$ cat src/rtl/elevator_pkg.sv
// Shared types and default sizing for the two-car hall-call dispatcher.
package elevator_pkg;

  localparam int unsigned NUM_FLOORS_DEF = 4;
  localparam int unsigned FLOOR_W_DEF    = 2;

  typedef logic [FLOOR_W_DEF-1:0] floor_t;
  typedef enum logic [1:0] {IDLE, SCAN, ISSUE} disp_state_e;
  typedef logic car_id_t;

endpackage

$ cat src/rtl/elevator_call_picker.sv
// Rotating-priority call selector: first requested floor at or above ptr, wrapping;
// saturated (aged) requests, when any exist, mask out the rest.
module elevator_call_picker #(
  parameter int unsigned NUM_FLOORS = 4,
  parameter int unsigned FLOOR_W    = 2
) (
  input  logic [NUM_FLOORS-1:0] req,
  input  logic [NUM_FLOORS-1:0] sat,
  input  logic [FLOOR_W-1:0]    ptr,
  output logic                  found,
  output logic [FLOOR_W-1:0]    sel
);

  logic [NUM_FLOORS-1:0] mask;

  always_comb begin
    int unsigned idx;
    logic [FLOOR_W-1:0] idx_f;
    idx   = 0;
    idx_f = '0;
    found = 1'b0;
    sel   = '0;
    mask  = (|(req & sat)) ? (req & sat) : req;
    for (int unsigned i = 0; i < NUM_FLOORS; i++) begin
      idx = 32'(ptr) + i;
      if (idx >= NUM_FLOORS) idx = idx - NUM_FLOORS;
      idx_f = FLOOR_W'(idx);
      if (!found && mask[idx_f]) begin
        found = 1'b1;
        sel   = idx_f;
      end
    end
  end

endmodule

$ cat src/rtl/elevator_dispatcher.sv
// Two-car hall-call dispatcher: latches calls, picks round-robin, hands to nearest idle car.
// Optional call aging enabled by defining ELEV_DISPATCH_AGING_EN.
module elevator_dispatcher
  import elevator_pkg::*;
#(
  parameter int unsigned NUM_FLOORS = NUM_FLOORS_DEF,
  parameter int unsigned FLOOR_W    = FLOOR_W_DEF,
  parameter int unsigned AGE_LIMIT  = 15
) (
  input  logic                  clk,
  input  logic                  rst,
  input  logic [NUM_FLOORS-1:0] hall_req,
  input  logic [FLOOR_W-1:0]    car0_floor,
  input  logic                  car0_idle,
  input  logic                  car0_done,
  output logic [FLOOR_W-1:0]    car0_tgt,
  output logic                  car0_tgt_vld,
  input  logic                  car0_tgt_rdy,
  input  logic [FLOOR_W-1:0]    car1_floor,
  input  logic                  car1_idle,
  input  logic                  car1_done,
  output logic [FLOOR_W-1:0]    car1_tgt,
  output logic                  car1_tgt_vld,
  input  logic                  car1_tgt_rdy,
  output logic [NUM_FLOORS-1:0] pending,
  output logic [NUM_FLOORS-1:0] assigned
);

  disp_state_e           state_q, state_d;
  logic [NUM_FLOORS-1:0] pending_q, pending_d, assigned_q, assigned_d, owner_q, owner_d;
  logic [FLOOR_W-1:0]    rr_ptr_q, rr_ptr_d, tgt0_q, tgt0_d, tgt1_q, tgt1_d;
  logic                  tie_q, tie_d, busy0_q, busy0_d, busy1_q, busy1_d;
  car_id_t               sel_car_q, sel_car_d, pick_car;

  logic [NUM_FLOORS-1:0] waiting, sat;
  logic                  elig0, elig1, clr0, clr1, hs, pick_vld;
  logic [FLOOR_W-1:0]    pick_floor, iss_floor;
  logic [FLOOR_W:0]      dist0, dist1;

  assign waiting   = pending_q & ~assigned_q;
  assign elig0     = car0_idle & ~busy0_q;
  assign elig1     = car1_idle & ~busy1_q;
  assign clr0      = car0_done & busy0_q;
  assign clr1      = car1_done & busy1_q;
  assign iss_floor = sel_car_q ? tgt1_q : tgt0_q;
  assign hs        = (state_q == ISSUE) && (sel_car_q ? car1_tgt_rdy : car0_tgt_rdy);

  assign dist0 = (pick_floor >= car0_floor) ? ({1'b0, pick_floor} - {1'b0, car0_floor})
                                            : ({1'b0, car0_floor} - {1'b0, pick_floor});
  assign dist1 = (pick_floor >= car1_floor) ? ({1'b0, pick_floor} - {1'b0, car1_floor})
                                            : ({1'b0, car1_floor} - {1'b0, pick_floor});

  elevator_call_picker #(.NUM_FLOORS(NUM_FLOORS), .FLOOR_W(FLOOR_W)) u_picker (
    .req   (waiting),
    .sat   (sat),
    .ptr   (rr_ptr_q),
    .found (pick_vld),
    .sel   (pick_floor)
  );

`ifdef ELEV_DISPATCH_AGING_EN
  localparam int unsigned AGE_W = $clog2(AGE_LIMIT + 1);
  logic [AGE_W-1:0] age_q [NUM_FLOORS];
  logic [AGE_W-1:0] age_d [NUM_FLOORS];

  always_comb begin
    for (int unsigned f = 0; f < NUM_FLOORS; f++) begin
      age_d[f] = age_q[f];
      sat[f]   = (age_q[f] == AGE_W'(AGE_LIMIT));
      if (!waiting[f] || (hs && iss_floor == FLOOR_W'(f))) age_d[f] = '0;
      else if (!sat[f]) age_d[f] = age_q[f] + 1'b1;
    end
  end

  always_ff @(posedge clk or negedge rst) begin
    if (!rst) begin
      for (int unsigned f = 0; f < NUM_FLOORS; f++) age_q[f] <= '0;
    end else begin
      for (int unsigned f = 0; f < NUM_FLOORS; f++) age_q[f] <= age_d[f];
    end
  end
`else
  // A zero limit would saturate every waiting call at once, which selects exactly as round-robin.
  assign sat = (AGE_LIMIT == 0) ? waiting : '0;
`endif

  always_comb begin
    state_d    = state_q;
    pending_d  = pending_q | hall_req;
    assigned_d = assigned_q;
    owner_d    = owner_q;
    rr_ptr_d   = rr_ptr_q;
    tgt0_d     = tgt0_q;
    tgt1_d     = tgt1_q;
    tie_d      = tie_q;
    busy0_d    = busy0_q & ~clr0;
    busy1_d    = busy1_q & ~clr1;
    sel_car_d  = sel_car_q;
    pick_car   = 1'b0;

    // Arrival clears the floor even if the button is pressed again in the same cycle.
    for (int unsigned f = 0; f < NUM_FLOORS; f++) begin
      if (assigned_q[f] &&
          ((clr0 && tgt0_q == FLOOR_W'(f) && !owner_q[f]) ||
           (clr1 && tgt1_q == FLOOR_W'(f) &&  owner_q[f]))) begin
        pending_d[f]  = 1'b0;
        assigned_d[f] = 1'b0;
      end
    end

    case (state_q)
      IDLE: begin
        if (|waiting && (elig0 || elig1)) state_d = SCAN;
      end
      SCAN: begin
        if (!pick_vld || !(elig0 || elig1)) begin
          state_d = IDLE;
        end else begin
          if (elig0 && elig1) begin
            if (dist0 < dist1)      pick_car = 1'b0;
            else if (dist1 < dist0) pick_car = 1'b1;
            else begin
              pick_car = tie_q;
              tie_d    = ~tie_q;
            end
          end else begin
            pick_car = elig1;
          end
          if (pick_car) tgt1_d = pick_floor;
          else          tgt0_d = pick_floor;
          sel_car_d = pick_car;
          state_d   = ISSUE;
        end
      end
      ISSUE: begin
        if (hs) begin
          assigned_d[iss_floor] = 1'b1;
          owner_d[iss_floor]    = sel_car_q;
          if (sel_car_q) busy1_d = 1'b1;
          else           busy0_d = 1'b1;
          rr_ptr_d = (iss_floor == FLOOR_W'(NUM_FLOORS - 1)) ? '0 : iss_floor + 1'b1;
          state_d  = IDLE;
        end
      end
      default: state_d = IDLE;
    endcase
  end

  always_ff @(posedge clk or negedge rst) begin
    if (!rst) begin
      state_q    <= IDLE;
      pending_q  <= '0;
      assigned_q <= '0;
      owner_q    <= '0;
      rr_ptr_q   <= '0;
      tgt0_q     <= '0;
      tgt1_q     <= '0;
      tie_q      <= 1'b0;
      busy0_q    <= 1'b0;
      busy1_q    <= 1'b0;
      sel_car_q  <= 1'b0;
    end else begin
      state_q    <= state_d;
      pending_q  <= pending_d;
      assigned_q <= assigned_d;
      owner_q    <= owner_d;
      rr_ptr_q   <= rr_ptr_d;
      tgt0_q     <= tgt0_d;
      tgt1_q     <= tgt1_d;
      tie_q      <= tie_d;
      busy0_q    <= busy0_d;
      busy1_q    <= busy1_d;
      sel_car_q  <= sel_car_d;
    end
  end

  assign car0_tgt     = tgt0_q;
  assign car1_tgt     = tgt1_q;
  assign car0_tgt_vld = (state_q == ISSUE) && !sel_car_q;
  assign car1_tgt_vld = (state_q == ISSUE) &&  sel_car_q;
  assign pending      = pending_q;
  assign assigned     = assigned_q;

endmodule

$ cat config.mk
export PLATFORM = ihp-sg13g2
export DESIGN_NAME = elevator_dispatcher
export DESIGN_NICKNAME = d
export VERILOG_FILES = /design/src/rtl/elevator_pkg.sv /design/src/rtl/elevator_call_picker.sv /design/src/rtl/elevator_dispatcher.sv
export SDC_FILE = /design/constraint.sdc
export NUM_CORES = 1
export LEC_CHECK = 0
export ABC_CLOCK_PERIOD_IN_PS = 2000
export CORE_UTILIZATION = 62
export CTS_BUF_LIST = sg13g2_buf_8 sg13g2_buf_16
export CTS_CLUSTER_SIZE = 7
export DETAILED_ROUTE_END_ITERATION = 8
export DONT_BUFFER_PORTS = 1
export PLACE_DENSITY = 0.84
export SKIP_CTS_REPAIR_TIMING = 1
export SYNTH_ARGS = -nofsm -noshare
export SYNTH_HDL_FRONTEND = slang
export SYNTH_HIERARCHICAL = 1
export SYNTH_SLANG_ARGS = --single-unit
export TNS_END_PERCENT = 50
$ cat constraint.sdc
create_clock -name clk -period 2 [get_ports clk]
set_input_delay 0 -clock clk [delete_from_list [all_inputs] [get_ports clk]]
set_output_delay 0 -clock clk [all_outputs]
set_load 0.005 [all_outputs]
==> results of run 1 <==
[synthesized netlist by cell type]
cell / count / area, um2
sg13g2_nor2_1: 14 / 102
sg13g2_mux2_2: 2 / 39.9
sg13g2_a21oi_2: 1 / 14.5
sg13g2_xnor2_1: 3 / 43.5
sg13g2_buf_8: 2 / 47.2
sg13g2_inv_1: 7 / 38.1
sg13g2_tielo: 1 / 7.26
sg13g2_and2_1: 7 / 63.5
sg13g2_a221oi_1: 1 / 14.5
sg13g2_a21oi_1: 8 / 72.6
sg13g2_or2_1: 1 / 9.07
sg13g2_nand2_1: 16 / 116
sg13g2_nand2_2: 2 / 21.8
sg13g2_mux2_1: 7 / 127
sg13g2_o21ai_1: 18 / 163
sg13g2_nand3_1: 10 / 90.7
sg13g2_nor3_1: 4 / 36.3
sg13g2_nand2b_1: 6 / 54.4
sg13g2_or2_2: 1 / 10.9
sg13g2_nor2b_1: 13 / 118
sg13g2_mux4_1: 1 / 38.1
sg13g2_a22oi_1: 5 / 54.2
sg13g2_a21o_1: 4 / 50.8
sg13g2_xor2_1: 1 / 14.5
sg13g2_nor4_1: 2 / 21.8
sg13g2_dfrbpq_1: 24 / 1180
sg13g2_nand3b_1: 2 / 25.4
sg13g2_nand4_1: 4 / 43.5
[cells by family (layout without fill, tap and decap cells)]
group | after synthesis | count (layout) | synth area share (%)
other | 1 | 12 | 0.278
buffers and inverters | 9 | 23 | 3.26
XOR/XNOR | 4 | 4 | 2.22
flip-flops | 24 | 24 | 45.0
AND/OR/NAND/NOR | 82 | 82 | 27.3
AO/OA/AOI/OAI | 37 | 37 | 14.2
multiplexers | 10 | 10 | 7.84
[power by group through the flow]
stage	clock, W	combinational (W)	sequential, W
final	0.000299	0.000612	0.00101
after global routing	0.000319	0.000689	0.00103
after CTS	0.000302	0.000574	0.00101
after detailed placement	0	0.000570	0.00101
after global placement	0	0.000557	0.00101
after floorplan	0	0.000519	0.000965
[final timing paths]
path / from / to / cells past startpoint
hold / removal: car0_done / busy0_q / 3
setup / recovery: pending[1] / car1_tgt[1] / 10
setup reg to reg: pending[1] / car1_tgt[1] / 10
hold reg to reg: tie_q / tie_q / 1
max in group asynchronous: rst / pending[0] / 1
min in group asynchronous: rst / car1_tgt[0] / 1
[metal layers]
metal | global-route usage [%] | share of wire (%)
Metal2 | 19.0 | 54
Metal3 | 10.8 | 42
Metal4 | 0.149 | 4.2
Metal5 | 0 | 0
[registers in the layout (all words and copies together) (netlist names)]
register,flops
owner_q,4
busy0_q,1
tie_q,1
car0_tgt,2
pending,4
state_q,2
rr_ptr_q,2
sel_car_q,1
car1_tgt,2
busy1_q,1
assigned,4
[tightest hold or removal path, cell delays in order]
cell and delay, ps:
sg13g2_inv_1 30, sg13g2_a22oi_1 80, sg13g2_inv_1 30
[cell type report]
class,instances,area (um2)
inverters,7,38.1
fillers,169,962
clock buffers,5,118
tie cells,12,87.1
repair buffers,11,154
multi-input cells,133,1360
flip-flops and latches,24,1180
[through the flow]
step                      worst slack [ps]  instances  power, W
final                                  208        192   0.00192
after global routing                  39.9        192   0.00204
after CTS                              117        184   0.00188
after detailed placement               135        179   0.00158
after global placement                 202        179   0.00156
after floorplan                        206        178   0.00148
[placed cells by master (no fill, tap or decap), types with 2 or more instances in the layout]
master | netlist | layout
sg13g2_o21ai_1 | 18 | 18
sg13g2_and2_1 | 7 | 7
sg13g2_a21oi_2 | 1 | 2
sg13g2_nand3b_1 | 2 | 2
sg13g2_nand2_2 | 2 | 2
sg13g2_a21o_1 | 4 | 4
sg13g2_inv_1 | 7 | 7
sg13g2_nand2_1 | 16 | 16
sg13g2_dlygate4sd3_1 | 0 | 8
sg13g2_a22oi_1 | 5 | 5
sg13g2_nand2b_1 | 6 | 6
sg13g2_nor2_1 | 14 | 14
sg13g2_nor3_1 | 4 | 4
sg13g2_buf_1 | 0 | 2
sg13g2_mux2_2 | 2 | 2
sg13g2_dfrbpq_1 | 24 | 24
sg13g2_nand4_1 | 4 | 4
sg13g2_xnor2_1 | 3 | 3
sg13g2_buf_8 | 2 | 5
sg13g2_nor2b_1 | 13 | 12
sg13g2_a21oi_1 | 8 | 7
sg13g2_tielo | 1 | 12
sg13g2_mux2_1 | 7 | 7
sg13g2_nand3_1 | 10 | 10
sg13g2_nor4_1 | 2 | 2
==> metrics.txt, run 1 <==
# TYPE chip_impl_metric gauge
chip_impl_info{name="result_of_the_run",value="finished, violations left"} 1
chip_impl_info{name="violations",value="max-fanout violations"} 1
chip_impl_metric{name="clock-sinks",unit=""} 24
chip_impl_metric{name="dr_wl_metal4",unit="um"} 196
chip_impl_metric{name="gpl.final_weighted_congestion",unit=""} 0.470
chip_impl_metric{name="layout.nets",unit=""} 210
chip_impl_metric{name="depth_of_the_cts_h_tree",unit=""} 2
chip_impl_metric{name="synthDistinctLibCells",unit=""} 28
chip_impl_info{name="critical_path.cell_chain",value="nor2b_2 -> nand3_1 -> and2_1 -> a221oi_1 -> buf_2 -> o21ai_1 -> a21oi_1 -> nand4_1 -> nand2_1 -> mux2_1"} 1
chip_impl_metric{name="grt_first_pass_wirelength",unit="mm"} 7.78
chip_impl_metric{name="clkTransAtPathRegs",unit="ps"} 30
chip_impl_metric{name="power_density",unit="mW/mm2"} 654
chip_impl_metric{name="setup_total_negative_slack",unit="ps"} 0
chip_impl_metric{name="initial_core_util",unit="%"} 67.2
chip_impl_info{name="clockRootBuffer",value="sg13g2_buf_8"} 1
chip_impl_metric{name="switching_share",unit="%"} 29.7
chip_impl_metric{name="worst-r2r-setup-slack",unit="ps"} 210
chip_impl_metric{name="slew_violations",unit=""} 0
chip_impl_metric{name="cp_num_buf_inv",unit=""} 1
chip_impl_metric{name="final_layout_size_suffix_gt1_share",unit="%"} 7.29
chip_impl_metric{name="final.period_utilization",unit="%"} 89.6
chip_impl_metric{name="rows",unit=""} 16
chip_impl_metric{name="synthCells",unit=""} 167
chip_impl_metric{name="max_cap_viol_count",unit=""} 0
chip_impl_metric{name="cts_buf_count",unit=""} 5
chip_impl_metric{name="vias",unit=""} 1247
chip_impl_metric{name="number_of_antenna_violations_at_the_first_check_in_global_routing",unit=""} 0
chip_impl_info{name="critical_path.slowest_cell",value="sg13g2_dfrbpq_1"} 1
chip_impl_metric{name="timing.final.crit_period",unit="ps"} 1790
chip_impl_metric{name="placeableCoreArea",unit="mm2"} 0.00389
chip_impl_metric{name="clk-insertion-delay-late",unit="ps"} 140
chip_impl_metric{name="hold_viol_final",unit=""} 0
chip_impl_metric{name="clock_path_buffers",unit=""} 2
chip_impl_metric{name="routedWlPerCell",unit="um"} 24.5
chip_impl_metric{name="drt_first_iter_violations",unit=""} 80
chip_impl_metric{name="num_antenna_cells",unit=""} 0
chip_impl_info{name="tritoncts",value="built"} 1
chip_impl_metric{name="ys_ff_latch",unit=""} 24
chip_impl_metric{name="placement.cell_area",unit="mm2"} 0.00267
chip_impl_metric{name="design.die.area",unit="mm2"} 0.00999
chip_impl_metric{name="grt_pass1_vias",unit=""} 1263
chip_impl_metric{name="net-switching-power",unit="W"} 0.000569
chip_impl_metric{name="grt.total_usage",unit="%"} 7.23
chip_impl_metric{name="largest_net_degree_at_the_start_of_global_routing",unit=""} 25
chip_impl_metric{name="max_stage_delay",unit="ps"} 210
chip_impl_metric{name="relSlewSlack",unit="%"} 74.7
chip_impl_metric{name="synth.avg_cell_area",unit="um2"} 15.7
chip_impl_metric{name="ant_nets",unit=""} 0
chip_impl_metric{name="syn-cell-area",unit="mm2"} 0.00261
chip_impl_metric{name="hold_ws",unit="ps"} 38.1
chip_impl_metric{name="clock_power_share",unit="%"} 15.6
chip_impl_metric{name="io_buffers",unit=""} 0
chip_impl_metric{name="aggregate_routed_wire_length",unit="mm"} 4.70
chip_impl_info{name="min_path_type",value="in2reg"} 1
chip_impl_metric{name="well_tap_count",unit=""} 0
chip_impl_metric{name="worst_ir_drop_vdd",unit="mV"} 4.50
chip_impl_metric{name="via_per_inst",unit=""} 6.49
chip_impl_metric{name="finalSetupViolCount",unit=""} 0
chip_impl_metric{name="cp.required",unit="ps"} 2020
chip_impl_metric{name="worst-slew-pin-transition",unit="ps"} 634
chip_impl_metric{name="flow.area_growth_from_synthesis",unit="%"} 12.0
chip_impl_metric{name="drv_fanout",unit=""} 1
chip_impl_metric{name="chip_height",unit="um"} 99.9
chip_impl_metric{name="timing.clock.skew",unit="ps"} 0.879
chip_impl_metric{name="yosys_warnings",unit=""} 4
chip_impl_metric{name="worst-endpoint-arrival",unit="ps"} 1820
chip_impl_metric{name="utilization",unit="%"} 75.3
chip_impl_metric{name="flop_pwr_share",unit="%"} 52.5
chip_impl_metric{name="globalRoute.totalOverflow",unit=""} 0
chip_impl_info{name="worstSetupPathType",value="reg2reg"} 1
chip_impl_info{name="worst_setup_path_end_kind",value="flip-flop"} 1
chip_impl_metric{name="p_leak",unit="nW"} 78.4
chip_impl_info{name="grt_setup_unrepaired",value="false"} 1
chip_impl_metric{name="fmaxAchievable",unit="MHz"} 558
chip_impl_info{name="worst_setup_path_start_kind",value="flip-flop"} 1
chip_impl_metric{name="post-route-cell-area",unit="mm2"} 0.00293
chip_impl_metric{name="die_w",unit="um"} 99.9
chip_impl_info{name="path_delay_family",value="simple AND/OR/NAND/NOR gates"} 1
chip_impl_metric{name="place.detailed.hpwl",unit="mm"} 3.63
chip_impl_metric{name="yosysSeqAreaShare",unit="%"} 45.0
chip_impl_metric{name="dr_wl_metal3",unit="mm"} 1.96
chip_impl_metric{name="remaining_drc_errors",unit=""} 0
chip_impl_metric{name="critPathMaxFanout",unit=""} 7
chip_impl_metric{name="detail_route.first_pass.iterations",unit=""} 4
chip_impl_metric{name="p_int",unit="W"} 0.00135
chip_impl_metric{name="io_pins",unit=""} 30
chip_impl_metric{name="metal2Wirelength",unit="mm"} 2.54
chip_impl_metric{name="pwr-share-comb",unit="%"} 32.0
Power figures use the tool's default switching activity.
==> run 2: changes to the inputs <==
--- a/config.mk
+++ b/config.mk
@@ -5,13 +5,15 @@
 export SDC_FILE = /design/constraint.sdc
 export NUM_CORES = 1
 export LEC_CHECK = 0
+export ABC_AREA = 1
 export ABC_CLOCK_PERIOD_IN_PS = 2000
-export CORE_UTILIZATION = 62
+export CORE_UTILIZATION = 63
 export CTS_BUF_LIST = sg13g2_buf_8 sg13g2_buf_16
 export CTS_CLUSTER_SIZE = 7
 export DETAILED_ROUTE_END_ITERATION = 8
 export DONT_BUFFER_PORTS = 1
 export PLACE_DENSITY = 0.84
+export RECOVER_POWER = 50
 export SKIP_CTS_REPAIR_TIMING = 1
 export SYNTH_ARGS = -nofsm -noshare
 export SYNTH_HDL_FRONTEND = slang
==> run 2 against run 1 <==
Against the previous run:
- the run still ends with max-fanout violations unresolved
- critical path depth up 13
- utilization increased by 5.6 points
- setup slack lost 190 ps
- clock skew increased by 1.3 ps
- global-route usage fell by 0.40 points
- wire length is 20% higher
==> metrics.txt, run 2 <==
# TYPE chip_impl_metric gauge
chip_impl_metric{name="io_pins",unit=""} 30
chip_impl_info{name="violations",value="max-fanout violations"} 1
chip_impl_metric{name="routedWlPerCell",unit="um"} 20.0
chip_impl_metric{name="fmaxAchievable",unit="MHz"} 504
chip_impl_metric{name="aggregate_routed_wire_length",unit="mm"} 5.62
chip_impl_metric{name="yosys_warnings",unit=""} 4
chip_impl_metric{name="worst-endpoint-arrival",unit="ps"} 2010
chip_impl_metric{name="io_buffers",unit=""} 0
chip_impl_metric{name="utilization",unit="%"} 80.9
chip_impl_info{name="ys_top_cells_by_area",value="sg13g2_dfrbpq_1 (40%), sg13g2_nand2_1 (13%), sg13g2_nand3_1 (7.3%)"} 1
chip_impl_metric{name="timing.final.crit_period",unit="ps"} 1980
chip_impl_metric{name="grt.total_usage",unit="%"} 6.83
chip_impl_metric{name="initial_core_util",unit="%"} 67.7
chip_impl_metric{name="place.detailed.hpwl",unit="mm"} 3.98
chip_impl_metric{name="clock-sinks",unit=""} 24
chip_impl_metric{name="synth-compound-area-share",unit="%"} 8.62
chip_impl_info{name="final_cell_mix",value="sg13g2_nand2_1 (41), sg13g2_inv_1 (31), sg13g2_nand2_2 (29)"} 1
chip_impl_metric{name="cp.required",unit="ps"} 2020
chip_impl_metric{name="finalSetupViolCount",unit=""} 0
chip_impl_metric{name="fill_cells",unit=""} 178
chip_impl_metric{name="cts_buf_count",unit=""} 5
chip_impl_info{name="synth_area_leader_cell",value="sg13g2_dfrbpq_1"} 1
chip_impl_metric{name="critPathMaxFanout",unit=""} 6
chip_impl_metric{name="die_w",unit="um"} 104
chip_impl_info{name="worst_setup_path_start_kind",value="flip-flop"} 1
chip_impl_info{name="critical_path.slowest_cell",value="sg13g2_dfrbpq_2"} 1
chip_impl_metric{name="relSlewSlack",unit="%"} 73.8
chip_impl_info{name="min_path_type",value="in2reg"} 1
chip_impl_metric{name="setup_slack",unit="ps"} 17.2
chip_impl_metric{name="rows",unit=""} 17
chip_impl_metric{name="clkTransAtPathRegs",unit="ps"} 30
chip_impl_metric{name="timing.clock.skew",unit="ps"} 2.14
chip_impl_info{name="critical_path.cell_chain",value="inv_1 -> nor2_2 -> nand2_2 -> nand3_1 -> nand2_2 -> nand2_1 -> nand2_1 -> nand2_2 -> nand2_2 -> nor2_2 -> nor2b_2 -> buf_1 -> buf_1 -> buf_1 -> buf_1 -> buf_1 -> buf_1 -> buf_1 -> buf_1 -> buf_1 -> buf_1 -> nand3_1 -> nand2_1"} 1
chip_impl_metric{name="synth_simple_gate_area_share",unit="%"} 42.3
chip_impl_metric{name="clk-insertion-delay-late",unit="ps"} 140
chip_impl_metric{name="number_of_antenna_violations_at_the_first_check_in_global_routing",unit=""} 0
chip_impl_info{name="tritoncts",value="built"} 1
chip_impl_metric{name="max_cap_viol_count",unit=""} 0
chip_impl_info{name="layout.cells.most_common",value="sg13g2_nand2_1"} 1
chip_impl_metric{name="num_antenna_cells",unit=""} 0
chip_impl_info{name="critPathLaunch",value="pending[0]"} 1
chip_impl_metric{name="layout.nets",unit=""} 299
chip_impl_metric{name="drv_fanout",unit=""} 1
chip_impl_metric{name="syn-cell-area",unit="mm2"} 0.00296
chip_impl_info{name="path_common_cell",value="sg13g2_buf_1"} 1
chip_impl_metric{name="detail_route.first_pass.iterations",unit=""} 4
chip_impl_metric{name="synth.mux.area_fraction",unit="%"} 0
chip_impl_info{name="regToRegStartpoint",value="pending[0]"} 1
chip_impl_metric{name="synth_largest_type_area_fraction",unit="%"} 39.7
chip_impl_metric{name="remaining_drc_errors",unit=""} 0
chip_impl_metric{name="synthCells",unit=""} 240
chip_impl_info{name="worst_setup_path_end_kind",value="flip-flop"} 1
chip_impl_info{name="largest_family_of_logic_cells_by_synthesized_area",value="simple AND/OR/NAND/NOR gates"} 1
chip_impl_info{name="worstSetupPathType",value="reg2reg"} 1
chip_impl_info{name="synthTopCellsByCount",value="sg13g2_nand2_1 (55), sg13g2_inv_1 (34), sg13g2_dfrbpq_1 (24), sg13g2_nand3_1 (24), sg13g2_nor2_1 (24)"} 1
chip_impl_metric{name="largest_net_degree_at_the_start_of_global_routing",unit=""} 25
chip_impl_metric{name="grt_pass1_vias",unit=""} 1507
chip_impl_metric{name="design.die.area",unit="mm2"} 0.0107
chip_impl_metric{name="chip_height",unit="um"} 104
chip_impl_metric{name="ant_nets",unit=""} 0
chip_impl_metric{name="vias",unit=""} 1644
chip_impl_metric{name="grt_first_pass_wirelength",unit="mm"} 8.40
chip_impl_metric{name="synthDistinctLibCells",unit=""} 24
chip_impl_metric{name="ys_ff_latch",unit=""} 24
chip_impl_info{name="post-synth-top-count-cell",value="sg13g2_nand2_1"} 1
chip_impl_metric{name="synth.avg_cell_area",unit="um2"} 12.4
chip_impl_metric{name="globalRoute.totalOverflow",unit=""} 0
chip_impl_metric{name="slew_violations",unit=""} 0
chip_impl_metric{name="max_stage_delay",unit="ps"} 190
chip_impl_metric{name="final_layout_size_suffix_gt1_share",unit="%"} 26.0
chip_impl_metric{name="synth-xor-area-share",unit="%"} 0.979
chip_impl_info{name="min-delay-start",value="car1_tgt_rdy"} 1
chip_impl_metric{name="well_tap_count",unit=""} 0
chip_impl_metric{name="flow.area_growth_from_synthesis",unit="%"} 19.5
chip_impl_metric{name="gpl.final_weighted_congestion",unit=""} 0.515
chip_impl_metric{name="placeableCoreArea",unit="mm2"} 0.00438
chip_impl_metric{name="dpl_ws",unit="ps"} 59.1
chip_impl_info{name="synth-main-ff-cell",value="sg13g2_dfrbpq_1"} 1
chip_impl_metric{name="yosysSeqAreaShare",unit="%"} 39.7
chip_impl_metric{name="clock_path_buffers",unit=""} 2
chip_impl_info{name="result_of_the_run",value="finished, violations left"} 1
chip_impl_metric{name="depth_of_the_cts_h_tree",unit=""} 2
chip_impl_metric{name="drt_first_iter_violations",unit=""} 92
chip_impl_metric{name="hold_viol_final",unit=""} 0
chip_impl_info{name="clockRootBuffer",value="sg13g2_buf_8"} 1
chip_impl_metric{name="final.period_utilization",unit="%"} 99.1
chip_impl_metric{name="via_per_inst",unit=""} 5.85
chip_impl_metric{name="hold_ws",unit="ps"} 57.0
chip_impl_metric{name="worst-slew-pin-transition",unit="ps"} 656
-- run 2: changes by cell type in the layout (fill, tap and decap cells not counted), moves of 7 or more --
cell	change
sg13g2_nand2_2	+27
sg13g2_buf_1	+21
sg13g2_and2_1	-7
sg13g2_inv_1	+24
sg13g2_tielo	-8
sg13g2_mux2_1	-7
sg13g2_inv_2	+8
sg13g2_nor2b_1	-12
sg13g2_nand3_1	+14
sg13g2_nor2_2	+18
sg13g2_nand2_1	+25
-- run 2: per-stage QoR --
stage,std cells,TNS (ps),cell area (um2)
2_1_floorplan,243,0,2990
3_3_place_gp,248,0,3020
3_5_place_dp,248,0,3020
4_1_cts,253,0,3140
5_1_grt,281,-244,3540
6_report,281,0,3540
-- run 2: final cells by class --
| type | instances | area, um2 | area share, % |
|---|---|---|---|
| Inverter | 41 | 249 | 7.01 |
| Tie cell | 4 | 29.0 | 0.819 |
| Clock buffer | 5 | 118 | 3.33 |
| Multi-Input combinational cell | 174 | 1630 | 46.1 |
| Timing Repair Buffer | 33 | 328 | 9.27 |
| Sequential cell | 24 | 1180 | 33.4 |
-- run 2: cells by family after synthesis --
kind of cell | Yosys count
compound gates | 27
simple gates | 145
other cells | 1
xor+xnor | 2
flops | 24
buf+inv | 41
-- run 2: path summary, 6_finish.rpt --
path                               end  slack, ps  cells after the start
max                        car0_tgt[0]         20                     23
min                         state_q[1]         60                      3
max reg2reg                car0_tgt[0]         20                     23
min reg2reg                 state_q[0]        280                      1
max in group asynchronous  assigned[2]       1040                      1
min in group asynchronous  car1_tgt[1]        930                      1
-- run 2: metal layers --
layer | up-vias | wire length, um | track usage (%)
Metal3 | 33 | 2540 | 11.6
Metal1 | 859 | - | -
Metal2 | 752 | 2970 | 16.3
Metal5 | - | 0 | 0
Metal4 | 0 | 110 | 0
-- run 2: critical path: cells and delay by family (launching register included) --
kind,cells,cell delay [ps]
buffers and inverters,11,840
DFF,1,190
and+or+nand+nor,12,860
Power of run 2 is not shown: default switching activity piles up to over one toggle a cycle in this logic, so the estimate is an artifact.
==> run 3: changes to the inputs <==
--- a/config.mk
+++ b/config.mk
@@ -12,7 +12,7 @@
 export CTS_CLUSTER_SIZE = 7
 export DETAILED_ROUTE_END_ITERATION = 8
 export DONT_BUFFER_PORTS = 1
-export PLACE_DENSITY = 0.84
+export PLACE_DENSITY = 0.81
 export RECOVER_POWER = 50
 export SKIP_CTS_REPAIR_TIMING = 1
 export SYNTH_ARGS = -nofsm -noshare
==> run 3 against run 2 <==
Against the previous run:
- the run ends with negative hold slack, max-fanout violations unresolved
- wire length increased by 1.5%
- first-iteration DRC count rose by 12%
- worst hold slack got worse by 64 ps
- register-to-register slack better by 110 ps
- count of clock-buffer cells in the layout unchanged
- cell count down 3.6%
- fmax increased by 5.7%
- die area unchanged
- setup slack improved by 110 ps
- utilization shrank 3.4 points
- clock skew is 1.6 ps lower
- critical path type unchanged
==> metrics.txt, run 3 (synthesis results as in run 2) <==
# TYPE chip_impl_metric gauge
chip_impl_metric{name="numPlacedInstances",unit=""} 247
chip_impl_metric{name="die_w",unit="um"} 104
chip_impl_info{name="critical_path.slowest_cell",value="sg13g2_dfrbpq_1"} 1
chip_impl_metric{name="via_per_inst",unit=""} 5.97
chip_impl_metric{name="ant_nets",unit=""} 0
chip_impl_metric{name="clkTransAtPathRegs",unit="ps"} 30
chip_impl_info{name="path_common_cell",value="sg13g2_nor2_2"} 1
chip_impl_metric{name="dr_wl_metal4",unit="um"} 230
chip_impl_metric{name="timing.clock.skew",unit="ps"} 0.546
chip_impl_metric{name="hold_viol_final",unit=""} 2
chip_impl_metric{name="aggregate_routed_wire_length",unit="mm"} 5.71
chip_impl_metric{name="hold_ws",unit="ps"} -7.10
chip_impl_metric{name="relSlewSlack",unit="%"} 73.7
chip_impl_metric{name="cts_buf_count",unit=""} 5
chip_impl_metric{name="vias",unit=""} 1617
chip_impl_info{name="violations",value="negative hold slack, max-fanout violations"} 1
chip_impl_info{name="worst_setup_path_end_kind",value="flip-flop"} 1
chip_impl_metric{name="place.detailed.hpwl",unit="mm"} 4.37
chip_impl_metric{name="gpl.final_weighted_congestion",unit=""} 0.527
chip_impl_info{name="worstSetupPathType",value="reg2reg"} 1
chip_impl_metric{name="grt.total_usage",unit="%"} 6.96
chip_impl_metric{name="remaining_drc_errors",unit=""} 0
chip_impl_metric{name="setup_total_negative_slack",unit="ps"} 0
chip_impl_metric{name="slew_violations",unit=""} 0
chip_impl_metric{name="chip_height",unit="um"} 104
chip_impl_metric{name="rows",unit=""} 17
chip_impl_metric{name="initial_core_util",unit="%"} 67.7
chip_impl_metric{name="finalSetupViolCount",unit=""} 0
chip_impl_metric{name="layout.nets",unit=""} 289
chip_impl_metric{name="final.period_utilization",unit="%"} 93.8
chip_impl_metric{name="final_layout_size_suffix_gt1_share",unit="%"} 21.8
chip_impl_metric{name="critPathMaxFanout",unit=""} 6
chip_impl_metric{name="globalRoute.totalOverflow",unit=""} 0
chip_impl_metric{name="routedWlPerCell",unit="um"} 21.1
chip_impl_metric{name="dr_wl_metal3",unit="mm"} 2.34
chip_impl_metric{name="placeableCoreArea",unit="mm2"} 0.00438
chip_impl_metric{name="dpl_ws",unit="ps"} 25.3
chip_impl_info{name="min_path_type",value="in2reg"} 1
chip_impl_metric{name="clock_path_buffers",unit=""} 2
chip_impl_metric{name="timing.final.crit_period",unit="ps"} 1880
chip_impl_metric{name="metal2Wirelength",unit="mm"} 3.14
chip_impl_metric{name="drv_fanout",unit=""} 1
chip_impl_info{name="layout.cells.most_common",value="sg13g2_nand2_1"} 1
chip_impl_info{name="path_delay_family",value="simple AND/OR/NAND/NOR gates"} 1
chip_impl_metric{name="well_tap_count",unit=""} 0
chip_impl_metric{name="design.die.area",unit="mm2"} 0.0107
chip_impl_info{name="worst_setup_path_start_kind",value="flip-flop"} 1
chip_impl_metric{name="fill_cells",unit=""} 197
chip_impl_metric{name="max_cap_viol_count",unit=""} 0
chip_impl_metric{name="utilization",unit="%"} 77.5
chip_impl_metric{name="cp.required",unit="ps"} 2020
chip_impl_metric{name="grt_first_pass_wirelength",unit="mm"} 8.46
chip_impl_info{name="clockRootBuffer",value="sg13g2_buf_8"} 1
chip_impl_metric{name="largest_net_degree_at_the_start_of_global_routing",unit=""} 25
chip_impl_info{name="final_cell_mix",value="sg13g2_nand2_1 (50), sg13g2_inv_1 (31), sg13g2_nand3_1 (24)"} 1
chip_impl_info{name="tritoncts",value="built"} 1
chip_impl_metric{name="cp_num_buf_inv",unit=""} 2
chip_impl_metric{name="clock-sinks",unit=""} 24
chip_impl_metric{name="finish.cell_count_without_fillers",unit=""} 271
chip_impl_metric{name="num_antenna_cells",unit=""} 0
chip_impl_metric{name="depth_of_the_cts_h_tree",unit=""} 2
chip_impl_info{name="result_of_the_run",value="finished, violations left"} 1
chip_impl_metric{name="setup_slack",unit="ps"} 125
chip_impl_metric{name="number_of_antenna_violations_at_the_first_check_in_global_routing",unit=""} 0
chip_impl_metric{name="drt_first_iter_violations",unit=""} 103
chip_impl_metric{name="clk-insertion-delay-late",unit="ps"} 140
chip_impl_metric{name="worst-endpoint-arrival",unit="ps"} 1900
chip_impl_metric{name="worst-slew-pin-transition",unit="ps"} 661
chip_impl_metric{name="io_pins",unit=""} 30
chip_impl_metric{name="io_buffers",unit=""} 0
chip_impl_metric{name="fmaxAchievable",unit="MHz"} 533
chip_impl_metric{name="detail_route.first_pass.iterations",unit=""} 4
chip_impl_metric{name="grt_pass1_vias",unit=""} 1444
chip_impl_info{name="critical_path.cell_chain",value="inv_2 -> nor2_2 -> nand2_2 -> nand3_1 -> nand3b_1 -> nand2_2 -> nand2_1 -> nand2_1 -> nor2_1 -> nor2b_2 -> nand2_2 -> inv_2 -> nor2_2 -> nor2_2 -> nor2_2 -> nor2_2 -> nand3_1 -> nor2b_2 -> nor2_2 -> nand2_2 -> nand2_1 -> nand2_1"} 1
chip_impl_metric{name="flow.area_growth_from_synthesis",unit="%"} 14.6
chip_impl_metric{name="max_stage_delay",unit="ps"} 200
-- run 3: worst reg2reg max path, stage by stage (launching register included) --
cell and delay, ps:
sg13g2_dfrbpq_1 200, sg13g2_inv_2 50, sg13g2_nor2_2 100, sg13g2_nand2_2 80, sg13g2_nand3_1 70, sg13g2_nand3b_1 140
sg13g2_nand2_2 70, sg13g2_nand2_1 60, sg13g2_nand2_1 40, sg13g2_nor2_1 40, sg13g2_nor2b_2 140, sg13g2_nand2_2 100
sg13g2_inv_2 40, sg13g2_nor2_2 30, sg13g2_nor2_2 60, sg13g2_nor2_2 60, sg13g2_nor2_2 70, sg13g2_nand3_1 140
sg13g2_nor2b_2 80, sg13g2_nor2_2 50, sg13g2_nand2_2 40, sg13g2_nand2_1 60, sg13g2_nand2_1 40
-- run 3: worst paths after layout --
| kind | start | to | slack (ps) | cells past startpoint |
|---|---|---|---|---|
| max | pending[3] | car0_tgt[0] | 120 | 22 |
| min | hall_req[3] | pending[3] | -7 | 2 |
| max reg2reg | pending[3] | car0_tgt[0] | 120 | 22 |
| min reg2reg | state_q[1] | state_q[0] | 290 | 1 |
| max in group asynchronous | rst | rr_ptr_q[0] | 1040 | 1 |
| min in group asynchronous | rst | car0_tgt[0] | 930 | 1 |
-- run 3: per-layer routing --
layer / vias up / global-route usage (%) / share of wire [%]
Metal3: 42 / 10.6 / 41
Metal1: 846 / - / -
Metal2: 729 / 18.2 / 55
Metal4: 0 / 0 / 4.0
Metal5: - / 0 / 0
-- run 3: layout make-up --
type	count	area [um2]	share of cell area, %
Timing Repair Buffer	23	241	7.10
Sequential cell	24	1180	34.8
Clock buffer	5	118	3.47
Tie cell	4	29.0	0.855
Multi-Input combinational cell	174	1580	46.5
Inverter	41	249	7.32
-- run 3: stage by stage --
step                      cell area, um2  hold slack [ps]
after floorplan                     2990             73.8
after global placement              3020             78.8
after detailed placement            3020             80.9
after CTS                           3130            -69.1
after global routing                3400            -4.03
final                               3400            -7.10
Power of run 3 is left out for the same reason.
